The PDK used here is ASAP7 with modified .lib files: the timing, capacitance and power values were changed, while the .lef, .gds and wire RC files are unchanged. All results below are for the modified .lib, and differ from what the original PDK gives.

==> config.mk <==
export PLATFORM = asap7
export DESIGN_NAME = alu_cmd_sequencer
export DESIGN_NICKNAME = d
export VERILOG_FILES = /design/src/rtl/alu_cmd_sequencer.sv
export SDC_FILE = /design/constraint.sdc
export NUM_CORES = 1
export LEC_CHECK = 0
export BUFFER_PORTS_ARGS = -buffer_cell BUFx2_ASAP7_75t_R
export CAP_MARGIN = 20
export CORE_MARGIN = 1
export CORE_UTILIZATION = 52
export CORNER = WC
export DETAILED_ROUTE_END_ITERATION = 7
export PLACE_DENSITY = 0.82
export SLEW_MARGIN = 20
export SYNTH_ARGS = -nofsm -noshare
export SYNTH_HDL_FRONTEND = slang
export SYNTH_SLANG_ARGS = --single-unit
export WC_NLDM_LIB_FILES = /design/modified/asap7sc7p5t_AO_RVT_SS_nldm_211120.lib /design/modified/asap7sc7p5t_INVBUF_RVT_SS_nldm_220122.lib /design/modified/asap7sc7p5t_OA_RVT_SS_nldm_211120.lib /design/modified/asap7sc7p5t_SIMPLE_RVT_SS_nldm_211120.lib /design/modified/asap7sc7p5t_SEQ_RVT_SS_nldm_220123.lib
==> constraint.sdc <==
# times in ps, capacitances in fF
create_clock -name clk -period 509 [get_ports clk]
set_input_delay 25.45 -clock clk [delete_from_list [all_inputs] [get_ports clk]]
set_output_delay 25.45 -clock clk [all_outputs]
set_load 1 [all_outputs]
==> src/rtl/alu_cmd_sequencer.sv <==
// alu_cmd_sequencer: queues ALU commands from a valid/ready stream and issues
// them to a combinational ALU one at a time. Each result is returned on a
// tagged, back-pressurable response stream. Status flags from legal
// operations accumulate into sticky_flags.
//
// Optional build macro: ALU_SEQ_STATS_EN adds the saturating response and
// overflow counters. Without it, stat_ops and stat_ovf are tied to zero.
//
// state | meaning
// ------+-----------------------------------------------------------------
// IDLE  | nothing in flight; pop the queue head when the queue is non-empty
// EXEC  | alu_* registers hold the operation; the ALU settles this cycle
// RESP  | response held on rsp_*; waits for rsp_ready, then issues the next
//       | command or returns to IDLE
module alu_cmd_sequencer #(
    parameter int TAG_W      = 4,
    parameter int FIFO_DEPTH = 4
) (
    input  logic             clk,
    input  logic             rst,
    input  logic             cmd_valid,
    output logic             cmd_ready,
    input  logic [31:0]      cmd_a,
    input  logic [31:0]      cmd_b,
    input  logic [3:0]       cmd_opcode,
    input  logic [TAG_W-1:0] cmd_tag,
    output logic [31:0]      alu_a,
    output logic [31:0]      alu_b,
    output logic [3:0]       alu_opcode,
    input  logic [31:0]      alu_result,
    input  logic             alu_zero,
    input  logic             alu_sign,
    input  logic             alu_carry,
    input  logic             alu_overflow,
    output logic             rsp_valid,
    input  logic             rsp_ready,
    output logic [31:0]      rsp_result,
    output logic [3:0]       rsp_flags,
    output logic [TAG_W-1:0] rsp_tag,
    output logic             rsp_illegal,
    output logic [3:0]       sticky_flags,
    input  logic             sticky_clr,
    output logic [31:0]      stat_ops,
    output logic [15:0]      stat_ovf
);

    localparam int PTR_W   = (FIFO_DEPTH > 1) ? $clog2(FIFO_DEPTH) : 1;
    localparam int CNT_W   = PTR_W + 1;
    localparam int ENTRY_W = 32 + 32 + 4 + TAG_W;

    typedef enum logic [1:0] {
        ST_IDLE = 2'd0,
        ST_EXEC = 2'd1,
        ST_RESP = 2'd2
    } state_t;

    state_t state_q;
    state_t state_nxt;

    logic [ENTRY_W-1:0] fifo_mem [FIFO_DEPTH];
    logic [PTR_W-1:0]   wr_ptr;
    logic [PTR_W-1:0]   rd_ptr;
    logic [CNT_W-1:0]   fifo_cnt;
    logic               fifo_empty;
    logic               fifo_full;
    logic               push;
    logic               pop;
    logic               rsp_load;
    logic               rsp_done;

    logic [31:0]        head_a;
    logic [31:0]        head_b;
    logic [3:0]         head_opcode;
    logic [TAG_W-1:0]   head_tag;
    logic [TAG_W-1:0]   issue_tag;

    logic               op_illegal;
    logic [3:0]         cap_flags;

    assign fifo_empty = (fifo_cnt == '0);
    assign fifo_full  = (fifo_cnt == CNT_W'(FIFO_DEPTH));
    assign cmd_ready  = !fifo_full;
    assign push       = cmd_valid && cmd_ready;

    assign {head_a, head_b, head_opcode, head_tag} = fifo_mem[rd_ptr];

    // Queue storage; contents need no reset because the count guards reads.
    always_ff @(posedge clk) begin
        if (push) begin
            fifo_mem[wr_ptr] <= {cmd_a, cmd_b, cmd_opcode, cmd_tag};
        end
    end

    // Queue pointers and occupancy; a simultaneous push and pop leaves the count unchanged.
    always_ff @(posedge clk or posedge rst) begin
        if (rst) begin
            wr_ptr   <= '0;
            rd_ptr   <= '0;
            fifo_cnt <= '0;
        end else begin
            if (push) begin
                wr_ptr <= wr_ptr + PTR_W'(1);
            end
            if (pop) begin
                rd_ptr <= rd_ptr + PTR_W'(1);
            end
            if (push && !pop) begin
                fifo_cnt <= fifo_cnt + CNT_W'(1);
            end else if (pop && !push) begin
                fifo_cnt <= fifo_cnt - CNT_W'(1);
            end
        end
    end

    // State register.
    always_ff @(posedge clk or posedge rst) begin
        if (rst) begin
            state_q <= ST_IDLE;
        end else begin
            state_q <= state_nxt;
        end
    end

    // Next state plus the pop/capture strobes; uses the pre-edge queue count, so there is no bypass.
    always_comb begin
        state_nxt = state_q;
        pop       = 1'b0;
        rsp_load  = 1'b0;
        rsp_done  = 1'b0;
        case (state_q)
            ST_IDLE: begin
                if (!fifo_empty) begin
                    pop       = 1'b1;
                    state_nxt = ST_EXEC;
                end
            end
            ST_EXEC: begin
                rsp_load  = 1'b1;
                state_nxt = ST_RESP;
            end
            ST_RESP: begin
                if (rsp_ready) begin
                    rsp_done = 1'b1;
                    if (!fifo_empty) begin
                        pop       = 1'b1;
                        state_nxt = ST_EXEC;
                    end else begin
                        state_nxt = ST_IDLE;
                    end
                end
            end
            default: begin
                state_nxt = ST_IDLE;
            end
        endcase
    end

    // Issue registers that drive the ALU operands; loaded on every pop.
    always_ff @(posedge clk or posedge rst) begin
        if (rst) begin
            alu_a      <= '0;
            alu_b      <= '0;
            alu_opcode <= '0;
            issue_tag  <= '0;
        end else if (pop) begin
            alu_a      <= head_a;
            alu_b      <= head_b;
            alu_opcode <= head_opcode;
            issue_tag  <= head_tag;
        end
    end

    assign op_illegal = (alu_opcode > 4'd8);
    assign cap_flags  = op_illegal ? 4'b0000
                                   : {alu_overflow, alu_carry, alu_sign, alu_zero};

    // Response capture at the end of EXEC; the response is held until accepted.
    always_ff @(posedge clk or posedge rst) begin
        if (rst) begin
            rsp_valid   <= 1'b0;
            rsp_result  <= '0;
            rsp_flags   <= '0;
            rsp_tag     <= '0;
            rsp_illegal <= 1'b0;
        end else if (rsp_load) begin
            rsp_valid   <= 1'b1;
            rsp_result  <= op_illegal ? 32'd0 : alu_result;
            rsp_flags   <= cap_flags;
            rsp_tag     <= issue_tag;
            rsp_illegal <= op_illegal;
        end else if (rsp_done) begin
            rsp_valid   <= 1'b0;
        end
    end

    // Sticky flags: clear takes effect first, so clear plus capture leaves exactly the new flags.
    always_ff @(posedge clk or posedge rst) begin
        if (rst) begin
            sticky_flags <= '0;
        end else if (rsp_load && !op_illegal) begin
            sticky_flags <= (sticky_clr ? 4'b0000 : sticky_flags) | cap_flags;
        end else if (sticky_clr) begin
            sticky_flags <= '0;
        end
    end

`ifdef ALU_SEQ_STATS_EN
    logic rsp_fire;
    assign rsp_fire = rsp_valid && rsp_ready;

    // Saturating delivery counters.
    always_ff @(posedge clk or posedge rst) begin
        if (rst) begin
            stat_ops <= '0;
            stat_ovf <= '0;
        end else if (rsp_fire) begin
            if (stat_ops != '1) begin
                stat_ops <= stat_ops + 32'd1;
            end
            if (rsp_flags[3] && (stat_ovf != '1)) begin
                stat_ovf <= stat_ovf + 16'd1;
            end
        end
    end
`else
    assign stat_ops = '0;
    assign stat_ovf = '0;
`endif

endmodule

==> asap7_excerpts/config.mk <==
# Some lines of asap7/config.mk
# A value set with ?= is a default, which the design's own settings replace.
export DONT_USE_CELLS          = *x1p*_ASAP7* *xp*_ASAP7*
export DONT_USE_CELLS          += SDF* ICG*
export PLACE_DENSITY ?= 0.60
export MIN_ROUTING_LAYER       ?= M2
export MIN_CLK_ROUTING_LAYER   ?= M4
export MAX_ROUTING_LAYER       ?= M7
==> asap7_excerpts/tech.lef <==
# Some lines of asap7/lef/asap7_tech_1x_201209.lef
LAYER M1
  TYPE ROUTING ;
  DIRECTION VERTICAL ;
  PITCH 0.036 ;
  WIDTH 0.018 ;
END M1
LAYER M2
  TYPE ROUTING ;
  DIRECTION HORIZONTAL ;
  WIDTH 0.018 ;
  PITCH 0.045 0.036 ;
END M2
LAYER M3
  TYPE ROUTING ;
  DIRECTION VERTICAL ;
  PITCH 0.036 ;
  WIDTH 0.018 ;
END M3
LAYER M4
  TYPE ROUTING ;
  DIRECTION HORIZONTAL ;
  PITCH 0.048 ;
  WIDTH 0.024 ;
END M4
LAYER M5
  TYPE ROUTING ;
  DIRECTION VERTICAL ;
  PITCH 0.048 ;
  WIDTH 0.024 ;
END M5
LAYER M6
  TYPE ROUTING ;
  DIRECTION HORIZONTAL ;
  PITCH 0.064 ;
  WIDTH 0.032 ;
END M6
LAYER M7
  TYPE ROUTING ;
  DIRECTION VERTICAL ;
  PITCH 0.064 ;
  WIDTH 0.032 ;
  TYPE ROUTING ;
  DIRECTION VERTICAL ;
END M7
# Some lines of asap7/lef/asap7sc7p5t_28_R_1x_220121a.lef
SITE asap7sc7p5t
  CLASS CORE ;
  SIZE 0.054 BY 0.270 ;
END asap7sc7p5t
==> asap7_excerpts/setRC.tcl <==
# Some lines of asap7/setRC.tcl
# Resistance in kohm and capacitance in fF, per um of wire. Final timing uses extracted values instead.
set_layer_rc -layer M2 -resistance 4.62311E-02 -capacitance 1.84542E-01
set_layer_rc -layer M3 -resistance 3.63251E-02 -capacitance 1.53955E-01
set_layer_rc -layer M4 -resistance 2.03083E-02 -capacitance 1.89434E-01
set_layer_rc -layer M5 -resistance 1.93005E-02 -capacitance 1.71593E-01
set_layer_rc -layer M6 -resistance 1.18619E-02 -capacitance 1.76146E-01
set_layer_rc -layer M7 -resistance 1.25311E-02 -capacitance 1.47030E-01
set_wire_rc -signal -resistance 3.23151E-02 -capacitance 1.73323E-01
set_wire_rc -clock -resistance 5.13971E-02 -capacitance 1.44549E-01
==> asap7_excerpts/modified/cells.lib <==
/* modified .lib (not the original values) */
/* Excerpt of the modified library that the flow read. Cells: for some kinds of gate, the type with
   the most total area after synthesis of the first run. It also covers part of the worst setup path
   after synthesis of the first run. Delay tables are given for some arcs of that path, cut to the
   rows and columns near its slews and loads. Further tables are examples, with their first few
   index points only. Units and nominal conditions, the same in each file, are given once. Other
   cells, attributes and tables are omitted. */
/* /design/modified/asap7sc7p5t_AO_RVT_SS_nldm_211120.lib (modified) */
library (asap7sc7p5t_AO_RVT_SS_nldm_211120) {
  delay_model : table_lookup;
  capacitive_load_unit (1,ff);
  leakage_power_unit : "1pW";
  time_unit : "1ps";
  voltage_unit : "1V";
  input_threshold_pct_fall : 50;
  input_threshold_pct_rise : 50;
  nom_voltage : 0.63;
  output_threshold_pct_fall : 50;
  output_threshold_pct_rise : 50;
  slew_lower_threshold_pct_fall : 10;
  slew_lower_threshold_pct_rise : 10;
  slew_upper_threshold_pct_fall : 90;
  slew_upper_threshold_pct_rise : 90;
  lu_table_template (delay_template_7x7_x1) {
    variable_1 : input_net_transition;
    variable_2 : total_output_net_capacitance;
  }
  power_lut_template (power_template_7x7_x1) {
    variable_1 : input_transition_time;
    variable_2 : total_output_net_capacitance;
  }
  cell (AO21x1_ASAP7_75t_R) {
    area : 0.08748;
    leakage_power () {
      value : 2664.6;
    }
    pin (Y) {
      direction : output;
      function : "(A1 * A2) + (B)";
      max_capacitance : 46.08;
      internal_power () {
        related_pin : "B";
        when : "(!A1 * !A2)";
        rise_power (power_template_7x7_x1) {
          index_1 ("5, 10");
          index_2 ("0.72, 1.44");
          values ( \
            "0.102384, 0.105742", \
            "0.0994179, 0.102906" \
          );
        }
      }
    }
    pin (A1) {
      direction : input;
      capacitance : 0.555666;
    }
    pin (A2) {
      direction : input;
      capacitance : 0.570512;
    }
    pin (B) {
      direction : input;
      capacitance : 0.571472;
    }
  }
  cell (AO21x2_ASAP7_75t_R) {
    area : 0.10206;
    pin (Y) {
      direction : output;
      function : "(A1 * A2) + (B)";
      max_capacitance : 92.16;
      timing () {
        related_pin : "A2";
        timing_sense : positive_unate;
        timing_type : combinational;
        cell_rise (delay_template_7x7_x1) {
          index_1 ("10, 20");
          index_2 ("1.44, 2.88");
          values ( \
            "18.2088, 21.6317", \
            "20.1306, 23.508" \
          );
        }
      }
    }
    pin (A1) {
      direction : input;
      capacitance : 0.556149;
    }
    pin (A2) {
      direction : input;
      capacitance : 0.572061;
    }
    pin (B) {
      direction : input;
      capacitance : 0.572711;
    }
  }
}
/* /design/modified/asap7sc7p5t_INVBUF_RVT_SS_nldm_220122.lib (modified) */
library (asap7sc7p5t_INVBUF_RVT_SS_nldm_211120) {
  lu_table_template (delay_template_7x7_x1) {
    variable_1 : input_net_transition;
    variable_2 : total_output_net_capacitance;
  }
  cell (BUFx2_ASAP7_75t_R) {
    area : 0.0729;
    leakage_power () {
      value : 3036.3;
    }
    pin (Y) {
      direction : output;
      function : "A";
      max_capacitance : 92.16;
    }
    pin (A) {
      direction : input;
      capacitance : 0.541955;
    }
  }
  cell (BUFx6f_ASAP7_75t_R) {
    area : 0.1458;
    pin (Y) {
      direction : output;
      function : "A";
      max_capacitance : 184.32;
      timing () {
        related_pin : "A";
        timing_sense : positive_unate;
        timing_type : combinational;
        cell_rise (delay_template_7x7_x1) {
          index_1 ("40, 80");
          index_2 ("2.88, 5.76, 11.52");
          values ( \
            "20.2612, 22.5752, 26.7661", \
            "26.0172, 28.4518, 32.7023" \
          );
        }
      }
    }
    pin (A) {
      direction : input;
      capacitance : 1.19759;
    }
  }
  cell (INVx1_ASAP7_75t_R) {
    area : 0.04374;
    leakage_power () {
      value : 1004.16;
    }
    pin (Y) {
      direction : output;
      function : "!A";
      max_capacitance : 46.08;
      timing () {
        related_pin : "A";
        timing_sense : negative_unate;
        timing_type : combinational;
        cell_rise (delay_template_7x7_x1) {
          index_1 ("5, 10");
          index_2 ("0.72, 1.44, 2.88");
          values ( \
            "6.7565, 9.94384, 16.2375", \
            "7.95974, 11.1691, 17.4699" \
          );
        }
      }
    }
    pin (A) {
      direction : input;
      capacitance : 0.74082;
    }
  }
}
/* /design/modified/asap7sc7p5t_OA_RVT_SS_nldm_211120.lib (modified) */
library (asap7sc7p5t_OA_RVT_SS_nldm_211120) {
  lu_table_template (delay_template_7x7_x1) {
    variable_1 : input_net_transition;
    variable_2 : total_output_net_capacitance;
  }
  power_lut_template (power_template_7x7_x1) {
    variable_1 : input_transition_time;
    variable_2 : total_output_net_capacitance;
  }
  cell (OA211x2_ASAP7_75t_R) {
    area : 0.11664;
    leakage_power () {
      value : 2895.69;
    }
    pin (Y) {
      direction : output;
      function : "(A1 * B * C) + (A2 * B * C)";
      max_capacitance : 92.16;
      timing () {
        related_pin : "A2";
        timing_sense : positive_unate;
        timing_type : combinational;
        cell_fall (delay_template_7x7_x1) {
          index_1 ("20, 40, 80");
          index_2 ("1.44, 2.88");
          values ( \
            "26.7509, 29.8625", \
            "29.7073, 32.8187", \
            "35.9779, 39.0815" \
          );
        }
      }
      internal_power () {
        related_pin : "C";
        when : "(!A1 * A2 * B)";
        rise_power (power_template_7x7_x1) {
          index_1 ("5, 10");
          index_2 ("1.44, 2.88");
          values ( \
            "0.2264, 0.232333", \
            "0.225336, 0.231286" \
          );
        }
      }
    }
    pin (A1) {
      direction : input;
      capacitance : 0.678777;
    }
    pin (A2) {
      direction : input;
      capacitance : 0.722105;
    }
    pin (B) {
      direction : input;
      capacitance : 0.547413;
    }
    pin (C) {
      direction : input;
      capacitance : 0.562734;
    }
  }
}
/* /design/modified/asap7sc7p5t_SIMPLE_RVT_SS_nldm_211120.lib (modified) */
library (asap7sc7p5t_SIMPLE_RVT_SS_nldm_211120) {
  lu_table_template (delay_template_7x7_x1) {
    variable_1 : input_net_transition;
    variable_2 : total_output_net_capacitance;
  }
  cell (AND3x1_ASAP7_75t_R) {
    area : 0.08748;
    leakage_power () {
      value : 1236.4;
    }
    pin (Y) {
      direction : output;
      function : "(A * B * C)";
      max_capacitance : 46.08;
      timing () {
        related_pin : "A";
        timing_sense : positive_unate;
        timing_type : combinational;
        cell_rise (delay_template_7x7_x1) {
          index_1 ("5, 10");
          index_2 ("0.72, 1.44, 2.88");
          values ( \
            "16.5051, 19.5077, 24.7166", \
            "17.1281, 20.113, 25.3368" \
          );
        }
      }
    }
    pin (A) {
      direction : input;
      capacitance : 0.806542;
    }
    pin (B) {
      direction : input;
      capacitance : 0.751366;
    }
    pin (C) {
      direction : input;
      capacitance : 0.750204;
    }
  }
  cell (NAND2x1_ASAP7_75t_R) {
    area : 0.08748;
    leakage_power () {
      value : 1438.06;
    }
    pin (Y) {
      direction : output;
      function : "(!A) + (!B)";
      max_capacitance : 46.08;
    }
    pin (A) {
      direction : input;
      capacitance : 0.887903;
    }
    pin (B) {
      direction : input;
      capacitance : 0.887466;
    }
  }
  cell (NAND2x2_ASAP7_75t_R) {
    area : 0.1458;
    pin (Y) {
      direction : output;
      function : "(!A) + (!B)";
      max_capacitance : 92.16;
      timing () {
        related_pin : "A";
        timing_sense : negative_unate;
        timing_type : combinational;
        cell_fall (delay_template_7x7_x1) {
          index_1 ("20, 40, 80");
          index_2 ("2.88, 5.76");
          values ( \
            "14.9023, 20.213", \
            "18.485, 24.5246", \
            "23.6056, 31.0893" \
          );
        }
      }
      timing () {
        related_pin : "B";
        timing_sense : negative_unate;
        timing_type : combinational;
        cell_rise (delay_template_7x7_x1) {
          index_1 ("5, 10");
          index_2 ("5.76, 11.52");
          values ( \
            "22.3316, 37.7575", \
            "23.7103, 39.1848" \
          );
        }
      }
    }
    pin (A) {
      direction : input;
      capacitance : 1.71957;
    }
    pin (B) {
      direction : input;
      capacitance : 1.83451;
    }
  }
  cell (NOR2x1_ASAP7_75t_R) {
    area : 0.08748;
    leakage_power () {
      value : 1433.68;
    }
    pin (Y) {
      direction : output;
      function : "(!A * !B)";
      max_capacitance : 46.08;
      timing () {
        related_pin : "A";
        timing_sense : negative_unate;
        timing_type : combinational;
        cell_rise (delay_template_7x7_x1) {
          index_1 ("5, 10");
          index_2 ("0.72, 1.44, 2.88");
          values ( \
            "7.39069, 9.85524, 14.7306", \
            "8.2557, 10.7385, 15.6339" \
          );
        }
      }
    }
    pin (A) {
      direction : input;
      capacitance : 1.02482;
    }
    pin (B) {
      direction : input;
      capacitance : 1.04166;
    }
  }
  cell (OR3x1_ASAP7_75t_R) {
    area : 0.08748;
    leakage_power () {
      value : 2018.92;
    }
    pin (Y) {
      direction : output;
      function : "(A) + (B) + (C)";
      max_capacitance : 46.08;
      timing () {
        related_pin : "A";
        timing_sense : positive_unate;
        timing_type : combinational;
        cell_rise (delay_template_7x7_x1) {
          index_1 ("5, 10");
          index_2 ("0.72, 1.44");
          values ( \
            "11.1655, 13.9941", \
            "12.1777, 15.0202" \
          );
        }
      }
    }
    pin (A) {
      direction : input;
      capacitance : 0.659015;
    }
    pin (B) {
      direction : input;
      capacitance : 0.613084;
    }
    pin (C) {
      direction : input;
      capacitance : 0.613709;
    }
  }
  cell (TIEHIx1_ASAP7_75t_R) {
    area : 0.04374;
    leakage_power () {
      value : 1.51222;
    }
    pin (H) {
      direction : output;
      function : "1";
    }
  }
  cell (XNOR2x2_ASAP7_75t_R) {
    area : 0.16038;
    leakage_power () {
      value : 4887.14;
    }
    pin (Y) {
      direction : output;
      function : "(A * B) + (!A * !B)";
      max_capacitance : 92.16;
      timing () {
        related_pin : "A";
        timing_sense : positive_unate;
        timing_type : combinational;
        when : "B";
        cell_rise (delay_template_7x7_x1) {
          index_1 ("5, 10");
          index_2 ("1.44, 2.88, 5.76");
          values ( \
            "25.4585, 30.1568, 38.2748", \
            "26.515, 31.215, 39.3338" \
          );
        }
      }
    }
    pin (A) {
      direction : input;
      capacitance : 1.24502;
    }
    pin (B) {
      direction : input;
      capacitance : 1.18513;
    }
  }
}
/* /design/modified/asap7sc7p5t_SEQ_RVT_SS_nldm_220123.lib (modified) */
library (asap7sc7p5t_SEQ_RVT_SS_nldm_220123) {
  lu_table_template (delay_template_7x7) {
    variable_1 : input_net_transition;
    variable_2 : total_output_net_capacitance;
  }
  power_lut_template (passive_power_template_7x1) {
    variable_1 : input_transition_time;
  }
  cell (DFFASRHQNx1_ASAP7_75t_R) {
    area : 0.37908;
    pin (QN) {
      direction : output;
      function : "IQN";
      max_capacitance : 46.08;
      timing () {
        related_pin : "CLK";
        timing_sense : non_unate;
        timing_type : rising_edge;
        cell_rise (delay_template_7x7) {
          index_1 ("5, 10");
          index_2 ("2.88, 5.76");
          values ( \
            "60.1551, 73.9902", \
            "61.3039, 75.1384" \
          );
        }
      }
    }
    pin (CLK) {
      direction : input;
      capacitance : 0.451341;
    }
    pin (D) {
      direction : input;
      capacitance : 0.548923;
    }
    pin (RESETN) {
      direction : input;
      capacitance : 0.732186;
    }
    pin (SETN) {
      direction : input;
      capacitance : 1.06747;
    }
    ff (IQN,IQNN) {
      clear : "!SETN";
      clocked_on : "CLK";
      next_state : "!D";
      preset : "!RESETN";
    }
  }
  cell (DFFHQNx1_ASAP7_75t_R) {
    area : 0.2916;
    leakage_power () {
      value : 2518.59;
    }
    pin (QN) {
      direction : output;
      function : "IQN";
      max_capacitance : 46.08;
    }
    pin (CLK) {
      direction : input;
      capacitance : 0.464504;
      internal_power () {
        when : "(!D * !QN)";
        fall_power (passive_power_template_7x1) {
          index_1 ("5, 10");
          values ( \
            "0.726596, 0.72321" \
          );
        }
      }
    }
    pin (D) {
      direction : input;
      capacitance : 0.545715;
    }
    ff (IQN,IQNN) {
      clocked_on : "CLK";
      next_state : "!D";
    }
  }
}
# results with the modified .lib
The excerpt's cells in the synthesized netlist of the first run
Instances and area
  DFFHQNx1: count 288, total area 83.981 µm²
  DFFASRHQNx1: count 127, total area 48.143 µm²
  AO21x1: count 221, total area 19.333 µm²
  OA211x2: count 149, total area 17.379 µm²
  INVx1: count 344, total area 15.047 µm²
  AND3x1: count 147, total area 12.860 µm²
  NAND2x1: count 146, total area 12.772 µm²
  NOR2x1: count 146, total area 12.772 µm²
  BUFx2: count 132, total area 9.623 µm²
  AO21x2: count 70, total area 7.144 µm²
  OR3x1: count 78, total area 6.823 µm²
  BUFx6f: count 18, total area 2.624 µm²
  XNOR2x2: count 4, total area 0.642 µm²
  NAND2x2: count 3, total area 0.437 µm²
  TIEHIx1: count 1, total area 0.044 µm²
  other types (15): count 182, total area 19.610 µm²
  all cells: count 2056, total area 269.234 µm²

Slew, load and delay along the worst setup path after synthesis of the first run
No wires, ideal clock.
Start of the path
  kind: register to register
  clock arrival at the launching flip-flop: 0.0 ps
Arcs
  DFFASRHQNx1: arc CLK->QN, transitions rise->rise, input slew 0.0 ps, fanout 6, load capacitance 5.39 fF, cell delay 71.1 ps
  NAND2x2: arc A->Y, transitions rise->fall, input slew 59.4 ps, fanout 6, load capacitance 4.28 fF, cell delay 24.3 ps
  OA211x2: arc A2->Y, transitions fall->fall, input slew 27.9 ps, fanout 1, load capacitance 2.33 fF, cell delay 29.8 ps
  BUFx12f: arc A->Y, transitions fall->fall, input slew 14.9 ps, fanout 10, load capacitance 7.09 fF, cell delay 17.4 ps
  NAND2x2: arc B->Y, transitions fall->rise, input slew 8.7 ps, fanout 9, load capacitance 9.52 fF, cell delay 33.4 ps
  BUFx6f: arc A->Y, transitions rise->rise, input slew 65.0 ps, fanout 10, load capacitance 5.72 fF, cell delay 26.2 ps
  AO21x2: arc A2->Y, transitions rise->rise, input slew 13.4 ps, fanout 1, load capacitance 0.55 fF, cell delay 16.7 ps
End of the path
  data arrival time: 218.9 ps
  data required time: 492.4 ps
  path slack: 273.5 ps

# results with the modified .lib
==> results of run 1 <==
-- placed cells by master, fill, tap and decap left out, types with 5 or more instances in the layout --
cell type and n:
AND3x1 147, AO21x1 221, AO21x2 70, AO22x1 40
BUFx16f 22, BUFx2 595, BUFx3 5, BUFx5 7
BUFx6f 5, DFFASRHQNx1 127, DFFHQNx1 288, INVx1 342
INVx2 7, INVx3 8, NAND2x1 146, NOR2x1 146
OA211x2 149, OA21x2 80, OR3x1 78, TIEHIx1 127
TIELOx1 48
-- flip-flops by register name, indices dropped and copies added, names as in the netlist, 2 cells and up --
name,flops
alu_a,32
alu_b,32
alu_opcode,4
fifo_cnt,3
fifo_mem,288
issue_tag,4
rd_ptr,2
rsp_flags,4
rsp_result,32
rsp_tag,4
state_q,2
sticky_flags,4
wr_ptr,2
-- worst max-delay path, stage by stage, from the launching register on --
cell and delay [ps]:
DFFASRHQNx1 81, NAND2x2 38, OA211x2 69, BUFx6f 51
NOR2x1 25, AO21x1 21, BUFx2 17
-- power breakdown --
part           internal, mW  switching (mW)  total, mW
logic                  1.42            1.06       2.48
clock network         0.315           0.267      0.582
registers              2.31           0.227       2.54
-- metrics by stage --
stage                      util  hold slack (ps)  setup WS (ps)  total power, mW
after floorplan               -             29.8           70.7             4.62
after global placement    0.558             46.0            177             4.81
after detailed placement  0.558             45.7            175             4.84
after CTS                 0.625          0.00977            165             5.54
after global routing      0.631            0.173            141             5.73
final                     0.631             1.81            135             5.60
-- cell families after synthesis --
group / after synthesis
flops: 415
other cells: 2
simple gates: 526
compound gates: 562
xor+xnor: 7
buf+inv: 544
-- per-layer routing --
| layer | track usage | vias to the layer above | part of all wire |
|---|---|---|---|
| M7 | 0.00119 | - | 0 |
| M4 | 0.0238 | 185 | 0.14 |
| M2 | 0.270 | 10777 | 0.35 |
| M5 | 0.0218 | 0 | 0.027 |
| M6 | 0 | 0 | 0 |
| M1 | - | 7671 | - |
| M3 | 0.245 | 1524 | 0.49 |
-- worst max-delay path by stage --
stage / start / to / slack [ps] / depth (start not counted)
floorplan: rst / alu_a[0] / 71 / 1
global placement: state_q[0] / alu_b[20] / 177 / 5
detailed placement: state_q[0] / alu_b[20] / 175 / 5
CTS: state_q[0] / alu_b[20] / 165 / 5
global route: fifo_cnt[0] / fifo_mem[3][48] / 141 / 6
finish: fifo_cnt[0] / fifo_mem[3][48] / 135 / 6
-- cell type report --
type	count	area (sq um)
multi-input combinational	1095	105
clock buffer	28	7.84
tie	175	7.65
clock inverter	12	0.802
inverter	346	15.2
fill	2394	187
timing repair buffer	618	47.3
sequential	415	132
tap	166	4.84
-- what timing repair did --
action | 4_1_cts | 5_1_grt
resized for setup | 0 | 0
endpoints found under the hold margin | 364 | 24
hold buffers | 343 | 18
==> metrics, run 1 <==
Slew Limit Fails 0; IO buf count approximately 230; initial DRC count just over 400; Leakage Power slightly above 4000 nW; Async SR Flop Fraction 0.306; diode count 0; worst r2r src fifo_cnt[0]; row count 83; Hold Crit Class in -> reg; vias in the first global route roughly 18,000; status finished, final reports clean; Main synth FF type DFFHQNx1; boundary pin count between 200 and 300; routed wl M3 roughly 3000 um; post-CTS setup buffers 0; fin crit share 0.736; Setup-failing EPs final 0; RSZ-0062 raised after global routing no; largest family of logic cells by synthesized area compound AO/OA/AOI/OAI gates; final instance area ~320 sq um; CTS buffer count 22; final hold viol count 0; Clock Pin Slew Worst Setup and Hold Paths between 15 and 20 ps; clock insertion delay at the later pin of the skew report about 80 ps; Critical Path RT slightly below 600 ps; die height 24.8 um; largest net degree at the start of global routing approximately 140; slack of the worst reg-to-reg path about 130 ps; placed instance area 284 sq um; hold_sp cmd_a[13]; crit-path max FO 72; post-synth cell types 30; crit path capture type flop; fin crit period about 370 ps; Pwr Density between 15,000 and 20,000 nW/um^2; Fin Clk Skew about 9 ps; CTS sink cnt about 420; Synth Cell Area 269 sq um; Setup CP Type reg -> reg; Initial Util 0.530; complex-gate fraction of the synthesized area 0.214; vias per inst about 7.1; Die W approximately 25 um; post-synthesis adder-cell area fraction 0; Setup TNS 0 ps; Crit path arrival time around 450 ps; die footprint 613 sq um; Placed Instances between 2,000 and 2,500; most instantiated library cell after synthesis INVx1; post-synth top area share 0.312; sequential fraction of the synthesis area 0.491; grt ovf 0; Syn Area/Cell ~0.13 sq um; htree depth 1; DPL Wire Length between 3000 and 4000 um; GR Util All Layers 0.115; DR pass1 iterations 4; synth warn 1; wire length of the first global-routing pass 9390 um; TritonCTS clock tree built; number of max-cap violations 0; Worst Max-Slew Pin Slew 230 ps; cells after synthesis 2,056; reg2reg path depth 6; gpl congestion between 0.5 and 0.6; area leader, netlist DFFHQNx1; reg-to-reg endpoint fifo_mem[3][48]; Vias 20,157; startpoint types flop; VDD IR max between 8000 and 9000 uV; largest cells by area after synthesis DFFHQNx1, DFFASRHQNx1, AO21x1, OA211x2, INVx1; hold path depth 4; core area between 500 and 600 sq um; CTS Buffer Depth 3; share of layout cells above drive strength 1 0.361; WL M2 roughly 2100 um; Peak Freq between 2000 and 3000 MHz; synthesis-stage register bit count about 420; synth-to-layout area growth 19.1%; Final nets 2,786; Simple-Gate Fraction of Synth Area 0.172; M4 wire len 818 um; final WL around 6000 um; final std cells w/o fill 2,855; Remaining DRCs 0; xor/xnor cell area share of the yosys netlist 0.00433; Slew HR 0.282; DR WL/cell between 2 and 2.5 um; list of most frequent post-synthesis cells INVx1, DFFHQNx1, AO21x1; Root Driver BUFx8; Hold Path End fifo_mem[3][53]; antenna violation net count after detailed routing 0
Power figures use the tool's default switching activity.
==> inputs of run 2 (changes only) <==
- PLACE_DENSITY: 0.82 -> 0.85
- clock period: 509 -> 310 ps (I/O delays scaled with it)
# results with the modified .lib
==> run 2 against run 1 <==
  * Core utilization grew 1.4 points
  * Flip-flop and latch count is the same
  * Critical path depth is the same
  * Via count grew 2.4%
  * Clock power grew 71%
  * Critical path type unchanged
  * Critical endpoint is now fifo_mem[0][56]
  * Largest power group unchanged
==> metrics, run 2 (synthesis results as in run 1) <==
status finished, final reports clean; Placed Instances 2,461; DR WL/cell about 2.1 um; slowest cell on the critical path DFFASRHQNx1; CTS Buffer Depth 3; most frequent cells in the layout BUFx2, INVx1, DFFHQNx1; CTS buffer count 22; Vias 20,645; fin crit share 0.919; Int Power around 6.7 mW; boundary pin count between 200 and 300; routed wl M3 between 3000 and 4000 um; share of layout cells above drive strength 1 0.383; final hold viol count 0; Initial Util 0.530; WL M2 2050 um; footprint of the multi-input gates 105 sq um; Remaining DRCs 0; Comb power frac 0.445; Fin Clk Skew roughly 11 ps; wire length of the first global-routing pass approximately 9700 um; fin crit period 285 ps; Min Hold Slack between 4 and 5 ps; clock insertion delay at the later pin of the skew report around 81 ps; switch share 0.278; die footprint about 610 sq um; row count between 80 and 90; CTS sink cnt around 420; Setup TNS 0 ps; Fillers 2,314; Worst Slack Setup Final between 20 and 30 ps; most common cell after layout, fill and taps aside BUFx2; DR pass1 iterations 4; crit-path max cell delay around 80 ps; Setup CP Type reg -> reg; Core Util, Final 0.645; Critical Path RT 386 ps; worst-path cell chain NAND2x2 -> OA211x2 -> BUFx6f -> NOR2x1 -> AO21x1 -> BUFx2; RSZ-0062 raised after global routing no; Slew HR 0.410; core area just over 500 sq um; Leakage Power about 4300 nW; Crit path arrival time 360 ps; max reg flops approximately 290; Final nets around 2,900; synth-to-layout area growth 21.8%; startpoint types flop; Die W between 20 and 25 um; DPL Wire Length roughly 3500 um; Hold Crit Class in -> reg; Slew Limit Fails 0; final WL approximately 6200 um; final instance area 328 sq um; die height between 20 and 25 um; Root Driver BUFx8; IO buf count between 200 and 250; TritonCTS clock tree built; Setup-failing EPs final 0; placed instance area 286 sq um; number of max-cap violations 0; Tot Pwr about 9.3 mW; initial DRC count ~530; Setup WS pre-CTS roughly 48 ps; Pwr Density roughly 28,000 nW/um^2; gpl congestion 0.588; FF/Latch Area 132 sq um; Clock Pin Slew Worst Setup and Hold Paths around 19 ps; Seq pwr share 0.448; grt ovf 0; delay-heaviest family, CP flip-flops; diode count 0; crit-path max FO 52; Switch Pwr between 2 and 3 mW; htree depth 1; largest register by flop count fifo_mem; final std cells w/o fill between 2,000 and 3,000; Worst Max-Slew Pin Slew 189 ps; power share of the clock group 0.107; Peak Freq around 3500 MHz; crit path capture type flop; Top Metal Used M7; vias per inst approximately 7.0; GR Util All Layers 0.120; Resized cells post-CTS 0; largest net degree at the start of global routing between 100 and 150; vias in the first global route a little under 20,000; antenna violation net count after detailed routing 0; Crit path buffers/inverters 2; VDD IR max ~12,000 uV; M4 wire len between 800 and 900 um
## run 2: cell types whose count changed in the layout (fill, tap and decap cells not counted)
cell	change
BUFx2	+88
BUFx3	+5
BUFx6f	+5
INVx2	-5
BUFx10	+3
BUFx12	-2
BUFx16f	-2
BUFx12f	-1
BUFx24	+1
BUFx4	+1
BUFx4f	-1
BUFx8	+1
INVx4	+1
## run 2: repair_timing
action	CTS	global route
endpoints found under the hold margin	374	1
hold buffers	448	1
setup buffers	0	0
## run 2: power groups by stage
stage / Combinational [mW] / Clock [mW] / Sequential [mW]
6_report: 4.13 / 0.995 / 4.17
3_3_place_gp: 3.73 / 0 / 4.20
5_1_grt: 4.28 / 1.03 / 4.20
4_1_cts: 4.08 / 0.997 / 4.17
3_5_place_dp: 3.77 / 0 / 4.21
2_1_floorplan: 3.42 / 0 / 4.17
## run 2: worst reg2reg max path: stages, from the launching register on
cell and delay, ps:
DFFASRHQNx1 80, NAND2x2 38, OA211x2 31, BUFx6f 26, NOR2x1 66, AO21x1 21
BUFx2 17
## run 2: layout make-up
class | instances | area share
tie | 175 | 0.0233
inverter | 346 | 0.0465
multi-input combinational | 1095 | 0.320
clock buffer | 31 | 0.0259
tap | 166 | 0.0148
timing repair buffer | 713 | 0.165
sequential | 415 | 0.403
clock inverter | 8 | 0.00178
## run 2: routing by layer
layer  vias to the layer above  global-route usage
M7                           -            0.000547
M6                           2                   0
M5                           3              0.0241
M4                         200              0.0277
M3                        1718               0.258
M2                       10861               0.271
M1                        7861                   -
## run 2: final timing paths
path / cells past startpoint / from / slack (ps) / end
hold reg to reg: 1 / rsp_illegal / 51 / rsp_illegal
setup reg to reg: 6 / fifo_cnt[0] / 25 / fifo_mem[0][56]
min in group asynchronous: 5 / rst / 5 / rsp_flags[0]
hold / removal: 5 / cmd_opcode[1] / 5 / fifo_mem[3][5]
max in group asynchronous: 6 / rst / 215 / alu_b[3]
setup / recovery: 6 / fifo_cnt[0] / 25 / fifo_mem[0][56]
==> inputs of run 3 (changes only) <==
- ABC_AREA: default -> 1
# results with the modified .lib
==> run 3 against run 2 <==
  * The flow now finishes with violations (negative setup slack)
  * Final area increased by 9.5%
  * Via count increased by 3.7%
  * Combinational power grew 7.3%
  * Highest routed layer is now M6
  * Non-clock buffer count shrank 58
  * Setup slack lost 42 ps
==> metrics, run 3 <==
Setup CP Type reg -> reg; IO buf count approximately 230; vias in the first global route 20,722; Clock Pin Slew Worst Setup and Hold Paths 18 ps; Synth Cell Area 304 sq um; Vias ~21,000; Async SR Flop Fraction 0.306; Die W 26.2 um; Hold Crit Class in -> reg; most instantiated library cell after synthesis NOR2x1; Pwr Density 26,700 nW/um^2; htree depth 1; final WL 6410 um; Peak Freq just over 3000 MHz; Worst Slack Setup Final -16.9 ps; largest cells by area after synthesis DFFHQNx1, DFFASRHQNx1, NOR2x1, OAI21x1, AO21x1; hold_sp cmd_a[13]; post-synth top area share 0.276; Worst Max-Slew Pin Slew between 200 and 250 ps; fin crit period ~330 ps; slowest cell on the critical path DFFASRHQNx1; CTS sink cnt 415; sequential fraction of the synthesis area 0.435; Root Driver BUFx8; Setup-failing EPs final 21; vias per inst slightly below 7; DR pass1 iterations 4; DPL Wire Length ~3800 um; max reg flops roughly 290; startpoint types flop; crit-path max cell delay approximately 65 ps; share of layout cells above drive strength 1 0.332; Remaining DRCs 0; CTS Buffer Depth 3; status finished, violations left; crit-path max FO slightly above 90; Leakage Power between 4000 and 5000 nW; reg-to-reg endpoint fifo_mem[3][27]; diode count 0; boundary pin count between 200 and 300; largest net degree at the start of global routing ~110; Critical Path RT 372 ps; Min Hold Slack between 1 and 1.5 ps; Tot Pwr around 9.6 mW; Hold Path End fifo_mem[2][53]; initial DRC count roughly 330; final hold viol count 0; Fin Clk Skew approximately 10 ps; hold path depth 6; most common cell after layout, fill and taps aside BUFx2; CTS buffer count 23; Main synth FF type DFFHQNx1; Slew Limit Fails 0; most frequent cells in the layout BUFx2, NOR2x1, INVx1; die height 26.2 um; grt ovf 0; Slew HR 0.230; clock insertion delay at the later pin of the skew report roughly 81 ps; crit path capture type flop; worst-path cell chain INVx1 -> AOI21x1 -> AND3x1 -> BUFx24 -> NOR2x1 -> NOR2x2; row count 89; worst r2r src fifo_cnt[2]; delay-heaviest family, CP simple AND/OR/NAND/NOR gates; reg2reg path depth 6; Crit path arrival time between 300 and 400 ps; failing checks negative setup slack; area leader, netlist DFFHQNx1; Placed Instances ~2,700; Final nets 3,090; die footprint between 600 and 700 sq um; post-synth cell types 26; GR Util All Layers 0.112; wire length of the first global-routing pass between 10,000 and 15,000 um; largest register by flop count fifo_mem; VDD IR max roughly 12,000 uV; cells after synthesis around 2,300; gpl congestion 0.551; synthesis-stage register bit count 415; synth warn 1; list of most frequent post-synthesis cells NOR2x1, INVx1, DFFHQNx1; number of max-cap violations 0; Crit path buffers/inverters 2; antenna violation net count after detailed routing 0; core area roughly 580 sq um; Setup TNS -171 ps; final std cells w/o fill between 3,000 and 4,000; DR WL/cell around 2.0 um; Fillers ~2,700; TritonCTS clock tree built; Syn Area/Cell 0.131 sq um; Initial Util 0.524; slack of the worst reg-to-reg path -17 ps; fin crit share 1.05; synth-to-layout area growth 18.2%
==> run 3: changes by cell type after synthesis, sizes merged, moves of 7 or more <==
cell   before  now
NAND2     149    6
AO21      291  258
AOI21       1   58
AOI22       1    9
OAI21       0  253
AND3      147    6
XNOR2       7    0
OAI22       0   11
AND2        3  159
NOR2      146  547
OA211     149    0
OA21       80   12
OR3        78    0
==> run 3: timing repair <==
action	CTS	global route
setup endpoints to repair	0	21
gates resized for setup	0	1
setup buffers	0	0
endpoints found under the hold margin	369	9
hold buffers	381	6
==> run 3: logic make-up after synthesis <==
logic type / Yosys count / share of synthesized area
AOI/OAI and AO/OA: 641 / 0.224
buffers and inverters: 541 / 0.108
xor gates and xnor gates: 3 / 0.00158
other: 2 / 0.000288
and+or+nand+nor: 720 / 0.231
DFF: 415 / 0.435
==> run 3: final cells by class <==
type	count	area, sq um	area share
inverter	343	15.2	0.0422
sequential	415	132	0.368
timing repair buffer	655	50.9	0.142
tie	175	7.65	0.0213
tap	178	5.19	0.0145
multi-input combinational	1364	139	0.387
clock inverter	8	0.816	0.00227
clock buffer	33	8.35	0.0233
==> run 3: worst max-delay path by stage <==
stage	cells after the start	slack, ps	startpoint	to
final	6	-17	fifo_cnt[2]	fifo_mem[3][27]
after global routing	6	-18	fifo_cnt[2]	fifo_mem[3][31]
after CTS	5	22	fifo_cnt[2]	fifo_mem[1][27]
after detailed placement	5	27	fifo_cnt[2]	fifo_mem[1][11]
after global placement	5	27	fifo_cnt[2]	fifo_mem[1][18]
after floorplan	8	77	fifo_cnt[1]	fifo_mem[2][11]
==> run 3: layer usage <==
layer  up-vias  global-route usage  wire, um
M1        8281                   -         -
M2       11556               0.249      2200
M3        1325               0.248      3320
M4         251              0.0200       639
M5           4              0.0255       247
M6           0                   0         4
M7           -                   0         0
==> run 3: metrics by stage <==
stage                     utilization  setup slack, ps  cell area, sq um
after global placement          0.555             27.1               322
final                           0.619            -16.9               359
after CTS                       0.618             21.7               359
after global routing            0.619            -18.1               359
after detailed placement        0.555             26.6               322
after floorplan                     -             76.7               312
==> run 3: worst register-to-register path: cells and delay by family, from the launching register on <==
family                 cells  stage delay [ps]
flip-flops                 1               65
buffers and inverters      2               54
AO/OA/AOI/OAI              1               32
AND/OR/NAND/NOR            3              158
==> run 3: report_power, final <==
| group | switching [mW] | leakage (nW) | internal (mW) |
|---|---|---|---|
| logic | 2.40 | 3300 | 2.03 |
| registers | 0.398 | 953 | 3.79 |
| clock network | 0.443 | 299 | 0.544 |
| total | 3.24 | 4550 | 6.36 |
